==> config.mk <==
export PLATFORM = asap7
export DESIGN_NAME = conv_accumulator
export DESIGN_NICKNAME = d
export VERILOG_FILES = /design/src/rtl/conv_accumulator.sv
export SDC_FILE = /design/constraint.sdc
export NUM_CORES = 1
export LEC_CHECK = 0
export ABC_CLOCK_PERIOD_IN_PS = 1097
export BUFFER_PORTS_ARGS = -buffer_cell BUFx3_ASAP7_75t_R
export CAP_MARGIN = 30
export CORE_UTILIZATION = 50
export CORNER = TC
export DETAILED_ROUTE_END_ITERATION = 6
export PLACE_DENSITY = 0.71
export SLEW_MARGIN = 15
export SYNTH_ARGS = -nofsm -noshare
export SYNTH_HDL_FRONTEND = slang
export SYNTH_SLANG_ARGS = --single-unit
==> constraint.sdc <==
# times in ps, capacitances in fF
create_clock -name clk -period 1097 [get_ports clk]
set_clock_uncertainty 10 [all_clocks]
set_input_delay 219.4 -clock clk [delete_from_list [all_inputs] [get_ports clk]]
set_output_delay 219.4 -clock clk [all_outputs]
set_load 10 [all_outputs]
==> src/rtl/conv_accumulator.sv <==
// -----------------------------------------------------------------------------
// conv_accumulator
//
// Reduces the KERNEL_SIZE**2 signed fixed-point products of one convolution
// window to a single output pixel: the sum of all products plus a bias,
// saturated to DATA_WIDTH bits. The product bus is captured in one handshake,
// then LANES products are folded into a wide accumulator per cycle. The
// saturated result is presented on a valid/ready output.
//
// Handshake semantics (both sides): a transfer happens on a rising clock edge
// where valid && ready are both high. A producer holds its data stable while
// valid is high and ready is low. This block raises in_ready only in IDLE. It
// holds result/overflow stable while out_valid is high.
//
// Ports
//   clk        in   1                          clock, rising-edge
//   rst_n      in   1                          asynchronous active-low reset
//   in_valid   in   1                          products/bias valid
//   in_ready   out  1                          block can accept a window (IDLE)
//   products   in   KERNEL_SIZE**2*DATA_WIDTH  lane i at [i*DATA_WIDTH +: DATA_WIDTH]
//   bias       in   DATA_WIDTH                 signed bias, same Q format
//   out_valid  out  1                          result valid
//   out_ready  in   1                          downstream accepts the result
//   result     out  DATA_WIDTH                 saturated signed sum
//   overflow   out  1                          result was saturated
// -----------------------------------------------------------------------------
module conv_accumulator #(
    parameter int DATA_WIDTH  = 16,
    parameter int FRAC_BIT    = 8,
    parameter int KERNEL_SIZE = 5,
    parameter int LANES       = 5
) (
    input  logic                                      clk,
    input  logic                                      rst_n,
    input  logic                                      in_valid,
    output logic                                      in_ready,
    input  logic [KERNEL_SIZE*KERNEL_SIZE*DATA_WIDTH-1:0] products,
    input  logic [DATA_WIDTH-1:0]                     bias,
    output logic                                      out_valid,
    input  logic                                      out_ready,
    output logic [DATA_WIDTH-1:0]                     result,
    output logic                                      overflow
);

    // Number of products in one window.
    localparam int NP    = KERNEL_SIZE * KERNEL_SIZE;
    // Accumulate beats per window.
    localparam int NB    = NP / LANES;
    // Wide enough to hold NP products plus the bias without ever wrapping.
    localparam int ACC_W = DATA_WIDTH + $clog2(NP + 1) + 1;
    // Beat counter width; at least one bit even for a single-beat reduction.
    localparam int BW    = (NB > 1) ? $clog2(NB) : 1;

    localparam logic [BW-1:0] LAST_BEAT = BW'(NB - 1);

    // Saturation bounds expressed in accumulator width.
    localparam logic signed [ACC_W-1:0] SAT_MAX = ACC_W'((2 ** (DATA_WIDTH - 1)) - 1);
    localparam logic signed [ACC_W-1:0] SAT_MIN = ~SAT_MAX;

    // Elaboration-time sanity checks on the parameter set.
    generate
        if ((NP % LANES) != 0) begin : g_bad_lanes
            $error("conv_accumulator: LANES must divide KERNEL_SIZE**2");
        end
        if ((FRAC_BIT < 0) || (FRAC_BIT >= DATA_WIDTH)) begin : g_bad_frac
            $error("conv_accumulator: FRAC_BIT must lie inside DATA_WIDTH");
        end
    endgenerate

    typedef enum logic [1:0] {
        IDLE  = 2'd0,
        ACCUM = 2'd1,
        OUT   = 2'd2
    } state_t;

    state_t                    state;
    logic [BW-1:0]             beat;
    logic signed [ACC_W-1:0]   acc;
    logic [NP*DATA_WIDTH-1:0]  prod_buf;

    logic signed [ACC_W-1:0]   beat_sum;
    logic signed [ACC_W-1:0]   acc_next;
    logic signed [ACC_W-1:0]   bias_ext;
    logic [DATA_WIDTH-1:0]     sat_result;
    logic                      sat_overflow;

    // Ready is a pure decode of the state so upstream sees it settle right
    // after reset release and never glitches on data inputs.
    assign in_ready = (state == IDLE);

    assign bias_ext = {{(ACC_W - DATA_WIDTH){bias[DATA_WIDTH-1]}}, bias};

    // Sum of the LANES products selected by the current beat. Only the
    // captured buffer is read, so whatever sits on the product bus outside
    // a handshake never reaches the accumulator.
    always_comb begin
        logic [DATA_WIDTH-1:0] lane;
        beat_sum = '0;
        lane     = '0;
        for (int l = 0; l < LANES; l++) begin
            lane     = prod_buf[((int'(beat) * LANES) + l) * DATA_WIDTH +: DATA_WIDTH];
            beat_sum = beat_sum + {{(ACC_W - DATA_WIDTH){lane[DATA_WIDTH-1]}}, lane};
        end
        acc_next = acc + beat_sum;
    end

    // Clamp the final full-precision sum into DATA_WIDTH.
    always_comb begin
        sat_result   = acc_next[DATA_WIDTH-1:0];
        sat_overflow = 1'b0;
        if (acc_next > SAT_MAX) begin
            sat_result   = {1'b0, {(DATA_WIDTH - 1){1'b1}}};
            sat_overflow = 1'b1;
        end else if (acc_next < SAT_MIN) begin
            sat_result   = {1'b1, {(DATA_WIDTH - 1){1'b0}}};
            sat_overflow = 1'b1;
        end
    end

    // Control FSM with registered outputs. Reset is asynchronous so an
    // in-flight job is dropped and out_valid falls without waiting for clk.
    always_ff @(posedge clk or negedge rst_n) begin
        if (!rst_n) begin
            state     <= IDLE;
            beat      <= '0;
            acc       <= '0;
            prod_buf  <= '0;
            out_valid <= 1'b0;
            result    <= '0;
            overflow  <= 1'b0;
        end else begin
            case (state)
                IDLE: begin
                    // in_ready is implied by IDLE.
                    if (in_valid) begin
                        prod_buf <= products;
                        acc      <= bias_ext;
                        beat     <= '0;
                        state    <= ACCUM;
                    end
                end

                ACCUM: begin
                    acc <= acc_next;
                    if (beat == LAST_BEAT) begin
                        // Final beat: result comes from the sum including
                        // this beat, not from the registered acc.
                        beat      <= '0;
                        result    <= sat_result;
                        overflow  <= sat_overflow;
                        out_valid <= 1'b1;
                        state     <= OUT;
                    end else begin
                        beat <= beat + 1'b1;
                    end
                end

                OUT: begin
                    if (out_ready) begin
                        out_valid <= 1'b0;
                        state     <= IDLE;
                    end
                end

                default: begin
                    out_valid <= 1'b0;
                    beat      <= '0;
                    state     <= IDLE;
                end
            endcase
        end
    end

endmodule

==> results, run 1 <==
- The run finished, with violations left.
- The final reports fail on slew limit.
- The setup violation total in the final timing report is 0.
- The clock root buffer is BUFx8_ASAP7_75t_R.
- Once detailed placement completed, the half-perimeter wirelength came to 9587 um.
- In the layout the commonest cells are 575 x AO21x1_ASAP7_75t_R, 470 x BUFx3_ASAP7_75t_R, 445 x DFFASRHQNx1_ASAP7_75t_R, 445 x TIEHIx1_ASAP7_75t_R, 419 x NOR2x1_ASAP7_75t_R.
- The number of DRC markers in iteration 0 is 1144.
- The highest-delay cell along the critical path is FAx1_ASAP7_75t_R.
- The part of the cycle the worst path needs is 0.9975.
- For this run, the number of Yosys warnings is 1.
- The floorplan step set the die width to 30.11 um.
- The flip-flop cell with the highest count after synthesis is DFFASRHQNx1_ASAP7_75t_R.
- The post-layout minimum cycle time is 1094 ps.
- The standard-cell row count is roughly 100.
- After detailed routing, the number of vias per cell comes to roughly 8.4.
- The remaining antenna violation count is 0.
- The number of buffers added to fix hold violations after cts is 0.
- For this run, design rule violations remaining after detail routing come to 0.
- The number of vias in the routed layout is approximately 32000.
- Summed over all nets, wire length on M4 after detailed routing comes to 1973 um.
- Walking the worst path, the cells encountered are BUFx6f > BUFx6f > BUFx6f > OR2x2 > AND3x1 > OR4x1 > OA21x2 > OA21x2 > OA21x2 > FAx1 > FAx1 > INVx1 > FAx1 > XNOR2x2 > OR4x1 > AO31x2 > AO21x1 > AO32x1 > NOR2x1 > AND5x1 > AO21x2 > AOI22x1.
- The portion of the post-synthesis area used by sequential elements is 0.4269.
- The register clock-pin slew on the reported worst setup and hold paths is 19 ps.
- The number of antenna diodes is 0.
- The largest net degree at the start of global routing is 152.
- The global-route wire length before repair is 17580 um.
- Synthesis produced 2798 cells.
- The height of the chip is 30.11 um.
- The number of top-level design ports is 439.
- Counting the fill cells in the layout gives 4080.
- At the worst endpoint, the arrival time is 1171 ps.
- In this design, the stage delay of the slowest critical-path cell is around 130 ps.
- The path class of the lowest-slack min-delay path is reg -> reg.
- The area of the multi-input gates is 202.5 um^2.
- For the worst-skew pair, the clock arrives at the later sink with an insertion delay of ~110 ps.
- The family of cells with the greatest summed delay on the critical path is compound AO/OA/AOI/OAI gates.
- Synthesis instantiated 43 different standard cells from the library.
- After detailed routing, the total wire length is between 10000 and 15000 um.
- The total number of H-tree levels is 1.
- The most frequent standard cell in the layout excluding fill and tap cells is AO21x1_ASAP7_75t_R.
- The die area is 906.8 um^2.
- The hold violation total from the final report came to 0.
- Of all nets on the critical path, the largest fanout is 71.
- The number of buffers and inverters on the critical path is 4.
- The clock net sink count is 445.
- The hold slack is 47.18 ps.
- The flop and latch count out of synthesis is around 450.
- The core occupancy in the finished layout is 0.5936.
- The startpoint kind of the worst setup timing path is a flop.
- Summed over all layers, the global routing overflow is 0.
- Setup total negative slack on the finished layout was measured at 0 ps.
- In this run the cell area of the synthesized design comes to 395.2 um^2.
- The number of buffers inserted by port buffering is ~440.
- For this run, the top clock speed supported by timing is 913.8 MHz.
- The number of nets in the layout is 4045.
- The proportion of layout cells with a drive suffix above 1 is 0.2733.
- Summing all non-filler instances in the final layout gives an area of 463.6 um^2.
- In the global route stage, overall resource usage came out at 0.1604.
- Data on the critical path is required at its endpoint by 1174 ps.
- STA classifies the critical path endpoint as a flop.
- In this run the deepest clock path goes through 3 buffers.
- By startpoint and endpoint, the worst setup path is classified as reg -> reg.
- Max-cap violations in this run came to 0.
- The relative max-transition margin is -0.01290.
- The count of final max-slew check failures was 23.
- The sequential cells in the finished layout cover a total of 168.7 um^2.
- TritonCTS created 25 clock buffers.
- The routed wire length on M3 is roughly 6000 um.
- Setup repair after global routing left no endpoint under its margin.
- The core box area is 780.9 um^2.
- The average instance in the mapped netlist occupies 0.1412 um^2.
- The cell area after placement is 450.0 um^2.
- At the pin with the least slew margin, the transition time is 324.1 ps.
- The initial utilization of the core area, before any placement, comes to 0.5060.
- The proportion of synthesized flip-flops having asynchronous set or reset is 1.000.
- The first TritonRoute pass finished after 5 iterations.
- Compared with the post-synthesis result, the final layout area differs by 17.31%.
- The average wire length per cell after detail routing is 3.265 um.
- For this block, wires on M2 add up to roughly 4000 um.
- TritonCTS built the clock tree.
- The via count of the first global-routing pass is 27480.
- The congestion estimate from routability-driven global placement came to 0.6633.
layer usage:
metal / GRT usage / vias to the layer above / share of wire
M6: 0 / 2 / 0.00088
M2: 0.3785 / 17640 / 0.32
M5: 0.03344 / 6 / 0.039
M3: 0.3231 / 3371 / 0.48
M7: 0.0006783 / - / 0.00048
M1: - / 10510 / -
M4: 0.05410 / 436 / 0.16
logic make-up after synthesis:
family | after synthesis | share of synthesized area
flops | 445 | 0.4269
simple gates | 811 | 0.1824
fa+ha+maj | 88 | 0.04343
compound gates | 1009 | 0.2666
buf+inv | 395 | 0.06069
other cells | 1 | 0.0001107
xor+xnor | 49 | 0.01992
through the flow:
step / cells / setup WS, ps
after global placement: 3769 / 20.32
after floorplan: 3242 / 8.865
after global routing: 3825 / 2.238
after CTS: 3815 / 31.61
final: 3825 / 2.718
after detailed placement: 3769 / -1.715
area by class of cell:
class | instances | area share
Tie cell | 445 | 0.04199
Tap cell | 258 | 0.01623
Timing Repair Buffer | 494 | 0.1010
Inverter | 180 | 0.01724
Clock buffer | 32 | 0.01875
Sequential cell | 445 | 0.3639
Clock inverter | 14 | 0.004152
Multi-Input combinational cell | 1957 | 0.4368
cells in the mapped netlist, types with 26 or more instances:
library cell | n | area [um^2]
DFFASRHQNx1_ASAP7_75t_R | 445 | 168.7
AO22x1_ASAP7_75t_R | 40 | 5.249
OA22x2_ASAP7_75t_R | 36 | 5.249
OA21x2_ASAP7_75t_R | 99 | 10.10
OAI21x1_ASAP7_75t_R | 27 | 3.149
NOR2x1_ASAP7_75t_R | 419 | 36.65
XNOR2x2_ASAP7_75t_R | 31 | 4.972
OA211x2_ASAP7_75t_R | 83 | 9.681
INVx1_ASAP7_75t_R | 179 | 7.829
AND2x2_ASAP7_75t_R | 90 | 7.873
NAND2x1_ASAP7_75t_R | 105 | 9.185
OR2x2_ASAP7_75t_R | 37 | 3.237
OR3x1_ASAP7_75t_R | 77 | 6.736
AND3x1_ASAP7_75t_R | 41 | 3.587
FAx1_ASAP7_75t_R | 77 | 15.72
OR4x1_ASAP7_75t_R | 30 | 3.062
AO21x1_ASAP7_75t_R | 576 | 50.39
AO221x1_ASAP7_75t_R | 26 | 3.791
BUFx2_ASAP7_75t_R | 210 | 15.31
AO32x1_ASAP7_75t_R | 27 | 3.149
state kept, by name, summed over array words and instances (netlist names):
signal and count:
result 16, overflow 1, out_valid 1, state 2, beat 3, acc 22, prod_buf 400
worst paths after layout:
path / start / endpoint / slack (ps) / cells past startpoint
min in group asynchronous: rst_n / prod_buf[342] / 108 / 1
setup reg to reg: beat[0] / result[1] / 3 / 22
hold reg to reg: result[13] / result[13] / 47 / 1
setup / recovery: beat[0] / result[1] / 3 / 22
hold / removal: result[13] / result[13] / 47 / 1
max in group asynchronous: rst_n / prod_buf[52] / 702 / 3
what timing repair did:
| action | CTS | global route |
|---|---|---|
| setup endpoints to repair | 14 | 16 |
| gates resized for setup | 1 | 0 |
| pin swaps | 0 | 5 |
| setup buffers | 0 | 4 |
Power of run 1 is not shown: default switching activity piles up to over one toggle a cycle in this logic, so the estimate is an artifact.
==> run 2: changes to the inputs <==
--- a/config.mk
+++ b/config.mk
@@ -5,6 +5,7 @@
 export SDC_FILE = /design/constraint.sdc
 export NUM_CORES = 1
 export LEC_CHECK = 0
+export ABC_AREA = 1
 export ABC_CLOCK_PERIOD_IN_PS = 1097
 export BUFFER_PORTS_ARGS = -buffer_cell BUFx3_ASAP7_75t_R
 export CAP_MARGIN = 30
==> run 2 against run 1 <==
The run still ends with slew limit unresolved. Die area rose by 15%. First-iteration DRC count up 34%. Design area increased by 14%. Critical path depth rose by 5. Count of clock-buffer cells in the layout grew 3. Via count increased by 19%. Non-clock buffer count is 42 higher. Synthesized area grew 16%. Wire length is 24% higher. Critical path type unchanged. Critical endpoint is now result[4]. Largest cell class unchanged. Highest routed layer unchanged.
==> results, run 2 <==
- The run finished, with violations left.
- The checks that failed: slew limit.
- The core box area came to 916.1 um^2 (+17%).
- The part of the cycle the worst path needs is 0.9901 (-0.007403).
- The number of warnings reported in the yosys synthesis log is 1 (unchanged).
- The proportion of synthesized flip-flops having asynchronous set or reset came to 1.000 (unchanged).
- The root buffer cell chosen for the clock tree is BUFx8_ASAP7_75t_R.
- Among the stages of the critical path, the cell type that occurs most often is NAND2x1_ASAP7_75t_R.
- The slew of the pin with the lowest slew margin is 351.2 ps (+27.04 ps).
- The minimum setup slack among reg-to-reg paths was 11 ps (+8 ps).
- The path with the worst hold slack has its endpoint at out_valid.
- The M3 demand-to-capacity share in global routing is 0.3608 (+0.03766).
- After global routing, the most crowded layer is M3.
- The average wire length per cell after detail routing came to 3.386 um (+3.7%).
- The largest net degree at the start of global routing came to 154 (+1.3%).
- In this run the worst setup path begins at beat[2].
- The register clock-pin slew on the reported worst setup and hold paths is 19 ps (about the same).
- In the layout the commonest cells are 716 x AO21x1_ASAP7_75t_R, 628 x NOR2x1_ASAP7_75t_R, 507 x BUFx3_ASAP7_75t_R.
- The worst-skew pair later-pin latency was 109 ps (+2 ps).
- The count of cells along the worst hold path came to 1 (unchanged).
- The overall fraction of global-route tracks in use is 0.1727 (+0.01224).
- The worst register-to-register path begins at beat[2].
- The path class of the tightest hold or removal check is reg -> reg.
- The via count of the first global-routing pass is 33070 (+20%).
- The height of the chip is 32.34 um (+7.4%).
- The number of cells produced by synthesis came to 3546 (+27%).
- In this run the most critical hold path is launched from out_valid.
- The data arrival time at the worst-slack endpoint is 1156 ps (-15 ps).
- The upper clock frequency limit is 920.7 MHz (+0.75%).
- The global-route M4 utilization is 0.06793 (+0.01383).
- The number of top-level design ports is 439 (unchanged).
- For this design, the slowest cell found on the critical path is FAx1_ASAP7_75t_R.
- The area of the mapped netlist came to 460.3 um^2 (+16%).
- The number of distinct library cell variants in the gate-level netlist after synthesis is 38 (-12%).
- The area share of the leading cell type in the synthesized netlist is 0.3665 (-0.06038).
- The delay of the slowest cell on the worst path was 127 ps (-6 ps).
- The endpoint of the worst-slack reg-to-reg timing path is result[4].
- The global-route M2 utilization is 0.3533 (-0.02516).
- The total number of H-tree levels came to 1 (unchanged).
- The overall die width is 32.34 um (+7.4%).
- The library cell used most frequently in the layout, excluding fill and tap cells, is AO21x1_ASAP7_75t_R.
- The die area came to 1046 um^2 (+15%).
- The TritonCTS clock tree is done.
- The post-layout minimum cycle time is 1086 ps (-8.121 ps).
- The number of vias in the routed layout is 38000 (+19%).
- The clock net sink count came to 445 (unchanged).
- The worst setup path is captured at a flop.
- In the post-synthesis netlist, the biggest area contributors are DFFASRHQNx1_ASAP7_75t_R 37%, AO21x1_ASAP7_75t_R 14%, NOR2x1_ASAP7_75t_R 12%, OA21x2_ASAP7_75t_R 4.1%, BUFx2_ASAP7_75t_R 4.0%.
- The number of buffers added to fix hold violations after cts is 0 (unchanged).
- The final setup TNS is 0 ps (unchanged).
- The deepest clock path buffer count is 3 (unchanged).
- The number of buffers inserted by port buffering is 438 (unchanged).
- The initial standard-cell utilization of the core is 0.5024 (-0.003614).
- The portion of the post-synthesis area used by sequential elements is 0.3665 (-0.06038).
- STA classifies the critical path startpoint as a flop.
- The worst-case setup slack after placement was 4.047 ps (+5.762 ps).
- The half-perimeter wire length after detailed placement is 12270 um (+28%).
- Ranked by flip-flop count, first place goes to prod_buf.
- The TritonCTS buffer count is 25 (unchanged).
- The setup violation total in the final timing report is 0 (unchanged).
- DFFASRHQNx1_ASAP7_75t_R takes more of the synthesized area than any other cell.
- The largest registers in the layout are prod_buf x400, acc x22, result x16.
- The depth of the worst register-to-register path is 27 (+23%).
- The relative max-transition margin is -0.09738 (-0.08449).
- The flop and latch count out of synthesis is 445 (unchanged).
- The number of nets in the layout came to 4786 (+18%).
- The hold violation total from the final report came to 0 (unchanged).
- The number of antenna diodes came to 0 (unchanged).
- The proportion of layout cells with a drive suffix above 1 was 0.2371 (-0.03628).
- Compared with the post-synthesis result, the final layout area differs by 14.97%.
- The remaining antenna violation count is 0 (unchanged).
- The flip-flop cell with the highest count after synthesis is DFFASRHQNx1_ASAP7_75t_R.
- The number of maximum-capacitance violations is 0 (unchanged).
- By count the netlist is led by 716 x AO21x1_ASAP7_75t_R, 628 x NOR2x1_ASAP7_75t_R, 445 x DFFASRHQNx1_ASAP7_75t_R.
- The maximum net fanout on the critical path is 32 (-55%).
- The critical path is of the reg -> reg type.
- The count of unresolved DRC violations after routing is 0 (unchanged).
- The number of flip-flops in the largest register came to 400 (unchanged).
- Setup repair after global routing left no endpoint under its margin.
- The total length of routed wires was 15540 um (+24%).
- The count of final max-slew check failures is 52 (+130%).
- The via density per instance is 8.281 (-0.92%).
- The data required time at the worst endpoint is 1167 ps (-7 ps).
- The average size of a mapped cell is 0.1298 um^2 (-8.1%).
- The global-route congestion overflow total is 0 (unchanged).
- The final worst slack is 10.84 ps (+8.121 ps).
- The most frequent cell after synthesis is AO21x1_ASAP7_75t_R.
- The placer's final routability congestion estimate is 0.7439 (+12%).
- The standard-cell row count came to 112 (+8.7%).
- The global-route wire length before repair is 21390 um (+22%).
- The first-pass iteration count of the detailed router came to 4 (-1).
- The number of DRC markers in iteration 0 is 1531 (+34%).
==> run 2: metal layers <==
metal | vias to the layer above | routed length, um | part of all wire
M1 | 12850 | - | -
M2 | 20700 | 4440 | 0.29
M3 | 3710 | 7700 | 0.50
M4 | 705 | 2340 | 0.15
M5 | 26 | 1024 | 0.066
M6 | 6 | 15 | 0.00097
M7 | - | 14 | 0.00090
==> run 2: through the flow <==
step                      hold WS [ps]  instance area (um^2)  instances    util
after global routing             49.05                 529.2       4588  0.5777
after global placement           47.61                 515.9       4531  0.5631
after CTS                        47.81                 526.3       4576  0.5745
final                            47.77                 529.2       4588  0.5777
after detailed placement         47.97                 515.9       4531  0.5631
after floorplan                  45.03                 479.7       3990       -
==> run 2: critical path, delay by kind of cell, from the launching register on <==
family / cells / cell delay, ps
buf+inv: 4 / 150
simple gates: 12 / 302
xor+xnor: 1 / 62
compound gates: 7 / 176
fa+ha+maj: 3 / 250
flops: 1 / 70
==> run 2: cell families (layout without fill, tap and decap cells) <==
kind of cell | Yosys count | in the layout | share of synthesized area
flops | 445 | 445 | 0.3665
buf+inv | 614 | 931 | 0.07634
other cells | 1 | 445 | 0.00009503
compound gates | 1392 | 1392 | 0.3157
fa+ha+maj | 77 | 77 | 0.03415
xor+xnor | 55 | 55 | 0.01920
simple gates | 962 | 962 | 0.1880
==> run 2: area by class of cell <==
type | count | area (um^2)
multi-input cells | 2486 | 256.4
well taps | 281 | 8.194
clock buffers | 35 | 9.185
clock inverters | 10 | 1.196
fillers | 5135 | 386.9
flip-flops and latches | 445 | 168.7
inverters | 350 | 15.56
repair buffers | 536 | 50.48
tie cells | 445 | 19.46
==> run 2: how the worst max path moves through the flow <==
stage / to / slack [ps] / depth (start not counted)
floorplan: result[0] / 10 / 27
global placement: result[4] / 21 / 25
detailed placement: result[5] / 4 / 25
CTS: result[7] / 3 / 25
global route: result[2] / 2 / 28
finish: result[4] / 11 / 27
==> run 2: timing repair <==
item / 4_1_cts / 5_1_grt
endpoints found under the hold margin: 0 / 0
cloned: 0 / 0
pin swaps: 1 / 4
setup endpoints to repair: 2 / 16
resized for setup: 0 / 1
setup buffers: 0 / 7
Power of run 2 is left out for the same reason.
==> run 3: changes to the inputs <==
--- a/config.mk
+++ b/config.mk
@@ -5,7 +5,6 @@
 export SDC_FILE = /design/constraint.sdc
 export NUM_CORES = 1
 export LEC_CHECK = 0
-export ABC_AREA = 1
 export ABC_CLOCK_PERIOD_IN_PS = 1097
 export BUFFER_PORTS_ARGS = -buffer_cell BUFx3_ASAP7_75t_R
 export CAP_MARGIN = 30
@@ -13,6 +12,7 @@
 export CORNER = TC
 export DETAILED_ROUTE_END_ITERATION = 6
 export PLACE_DENSITY = 0.71
+export SETUP_SLACK_MARGIN = 50.0
 export SLEW_MARGIN = 15
 export SYNTH_ARGS = -nofsm -noshare
 export SYNTH_HDL_FRONTEND = slang
==> run 3 against run 2 <==
The flow still finishes with violations (slew limit). Die area decreased by 13%. Utilization increased by 1.6 points. Flip-flop and latch count unchanged. Non-clock buffer count decreased by 20. Sequential share of layout area increased by 4.5 points. Critical path depth decreased by 3. Count of clock-buffer cells in the layout decreased by 1. Maximum frequency increased by 4.4%.
==> results, run 3 (synthesis gave the netlist of run 1 again) <==
- The most frequent standard cell in the layout excluding fill and tap cells is AO21x1_ASAP7_75t_R.
- The number of flip-flops in the largest register is 400 (unchanged).
- The height of the chip came to 30.11 um (-6.9%).
- The proportion of layout cells with a drive suffix above 1 is 0.2784 (+0.04129).
- The placer's final routability congestion estimate is 0.6576 (-12%).
- The relative max-transition margin was -0.1258 (-0.02838).
- The count of final max-slew check failures was 105 (+100%).
- The via count of the first global-routing pass was 27700 (-16%).
- The routed wire length on M3 is 5921 um (-23%).
- The number of antenna diodes was 0 (unchanged).
- Setup repair after global routing left no endpoint under its margin.
- The count of unresolved DRC violations after routing is 0 (unchanged).
- The total placed cells including tap cells is 3783 (-17%).
- The number of filler cells placed in the layout came to 4073 (-21%).
- The global-route congestion overflow total is 0 (unchanged).
- The path class of the lowest-slack min-delay path is reg -> reg.
- The half-perimeter wire length after detailed placement is 9656 um (-21%).
- The upper clock frequency limit came to 961.4 MHz (+4.4%).
- The worst setup path is launched from a flop.
- The minimum setup slack among reg-to-reg paths is 57 ps (+46 ps).
- STA classifies the critical path endpoint as a flop.
- The hold violation total from the final report came to 0 (unchanged).
- The hold slack is 47.07 ps (-0.6921 ps).
- The first-pass iteration count of the detailed router is 4 (unchanged).
- The number of buffers inserted by port buffering is 438 (unchanged).
- The standard-cell row count was 103 (-8.0%).
- The routed length on M4 is 1972 um (-16%).
- The TritonCTS buffer count is 25 (unchanged).
- The register with the highest flop count is prod_buf.
- The number of top-level design ports was 439 (unchanged).
- The clock root buffer is BUFx8_ASAP7_75t_R.
- The initial standard-cell utilization of the core came to 0.5060 (+0.003614).
- The worst-skew pair later-pin latency was 111 ps (+2 ps).
- The overall die width is 30.11 um (-6.9%).
- The largest net degree at the start of global routing is 150 (-2.6%).
- The overall fraction of global-route tracks in use is 0.1596 (-0.01310).
- The number of nets in the layout came to 4067 (-15%).
- The library cells used most frequently in the layout, excluding fill and tap cells, are 574 x AO21x1_ASAP7_75t_R, 498 x BUFx3_ASAP7_75t_R, 445 x DFFASRHQNx1_ASAP7_75t_R, 445 x TIEHIx1_ASAP7_75t_R, 419 x NOR2x1_ASAP7_75t_R.
- The number of DRC markers in iteration 0 is 1290 (-16%).
- The deepest clock path buffer count is 3 (unchanged).
- The register clock-pin slew on the reported worst setup and hold paths is 20 ps (about the same).
- The slew of the pin with the lowest slew margin is 360.2 ps (+9.081 ps).
- The via density per instance is 8.267 (-0.17%).
- Compared with the post-synthesis result, the final layout area differs by 17.33%.
- The maximum net fanout on the critical path is 79 (+150%).
- The die area is 906.8 um^2 (-13%).
- The final reports fail on slew limit.
- The total number of H-tree levels is 1 (unchanged).
- The worst setup path is of the reg -> reg kind.
- The final setup TNS is 0 ps (unchanged).
- The number of vias in the routed layout was 31800 (-16%).
- The core box area came to 780.9 um^2 (-15%).
- The non-filler instance count after layout is 3847 (-16%).
- The total length of routed wires is 12440 um (-20%).
- The part of the cycle the worst path needs is 0.9482 (-0.04190).
- The post-layout minimum cycle time was 1040 ps (-45.96 ps).
- The average wire length per cell after detail routing is 3.233 um (-4.5%).
- The setup violation total in the final timing report is 0 (unchanged).
- TritonCTS built the clock tree.
- The data arrival time at the worst-slack endpoint is 1117 ps (-39 ps).
- The run finished, with violations left.
- The largest registers in the layout are prod_buf x400, acc x22, result x16.
- The core occupancy in the finished layout is 0.5938 (+0.01611).
- The clock net sink count is 445 (unchanged).
- The remaining antenna violation count is 0 (unchanged).
- The post-route M2 wirelength is 3906 um (-12%).
- The data required time at the worst endpoint was 1173 ps (+7 ps).
- The depth of the worst register-to-register path is 24 (-11%).
- The number of maximum-capacitance violations is 0 (unchanged).
- The global-route wire length before repair is 17490 um (-18%).
- The count of cells along the worst hold path was 1 (unchanged).
## run 3: changes by cell type in the layout (fill, tap and decap cells not counted), moves of 22 or more
cell	before	now
NOR2x1_ASAP7_75t_R	628	419
AO21x1_ASAP7_75t_R	716	574
OR2x2_ASAP7_75t_R	7	37
OA211x2_ASAP7_75t_R	45	83
NAND2x2_ASAP7_75t_R	23	1
OA21x2_ASAP7_75t_R	187	99
XOR2x2_ASAP7_75t_R	39	17
AO221x1_ASAP7_75t_R	57	26
OAI21x1_ASAP7_75t_R	75	27
INVx1_ASAP7_75t_R	339	177
AOI21x1_ASAP7_75t_R	111	22
OR4x1_ASAP7_75t_R	6	30
OR3x1_ASAP7_75t_R	50	77
OAI22x1_ASAP7_75t_R	71	21
## run 3: worst max-delay path: stages (launching register included)
cell and delay [ps]:
DFFASRHQNx1_ASAP7_75t_R 74, BUFx8_ASAP7_75t_R 56, AND2x2_ASAP7_75t_R 50, OR2x2_ASAP7_75t_R 42, XNOR2x2_ASAP7_75t_R 37, OR3x1_ASAP7_75t_R 30, AND3x1_ASAP7_75t_R 18, AO21x1_ASAP7_75t_R 21
AO32x1_ASAP7_75t_R 29, INVx1_ASAP7_75t_R 15, FAx1_ASAP7_75t_R 76, FAx1_ASAP7_75t_R 49, INVx1_ASAP7_75t_R 23, FAx1_ASAP7_75t_R 71, INVx1_ASAP7_75t_R 28, FAx1_ASAP7_75t_R 34
MAJx2_ASAP7_75t_R 39, MAJx2_ASAP7_75t_R 32, OA211x2_ASAP7_75t_R 41, OR4x1_ASAP7_75t_R 47, NAND3x1_ASAP7_75t_R 25, AND2x2_ASAP7_75t_R 27, AND5x1_ASAP7_75t_R 40, AO21x2_ASAP7_75t_R 58
AOI22x1_ASAP7_75t_R 26
## run 3: area by class of cell
type                            count  area (um^2)  share of cell area
Multi-Input combinational cell   1957        202.6              0.4370
Sequential cell                   445        168.7              0.3638
Timing Repair Buffer              516        46.95              0.1013
Tie cell                          445        19.46             0.04198
Clock buffer                       34        8.806             0.01899
Inverter                          180        7.990             0.01723
Tap cell                          258        7.523             0.01623
Clock inverter                     12        1.633            0.003522
## run 3: timing repair
action | CTS | global route
endpoints found under the hold margin | 0 | 0
setup buffers | 4 | 12
setup endpoints to repair | 16 | 16
pin swaps | 1 | 8
hold buffers | 0 | 0
resized for setup | 1 | 1
## run 3: path summary, 6_finish.rpt
check | from | end
setup / recovery | beat[2] | result[3]
hold / removal | overflow | overflow
setup reg to reg | beat[2] | result[3]
hold reg to reg | overflow | overflow
max in group asynchronous | rst_n | prod_buf[383]
min in group asynchronous | rst_n | prod_buf[165]
## run 3: routing by layer
metal  up-vias  track usage  part of all wire
M1       10550            -                 -
M2       17520       0.3714              0.31
M3        3277       0.3166              0.48
M4         452      0.05551              0.16
M5           6      0.04387             0.051
M6           0            0           0.00064
M7           -            0                 0
## run 3: stage by stage
| stage | setup slack, ps | cell area [um^2] |
|---|---|---|
| 3_3_place_gp | 16.48 | 451.0 |
| 2_1_floorplan | 29.89 | 415.1 |
| 3_5_place_dp | -3.007 | 451.0 |
| 5_1_grt | 48.15 | 463.7 |
| 6_report | 56.80 | 463.7 |
| 4_1_cts | 52.44 | 461.8 |
Power of run 3 is left out for the same reason.
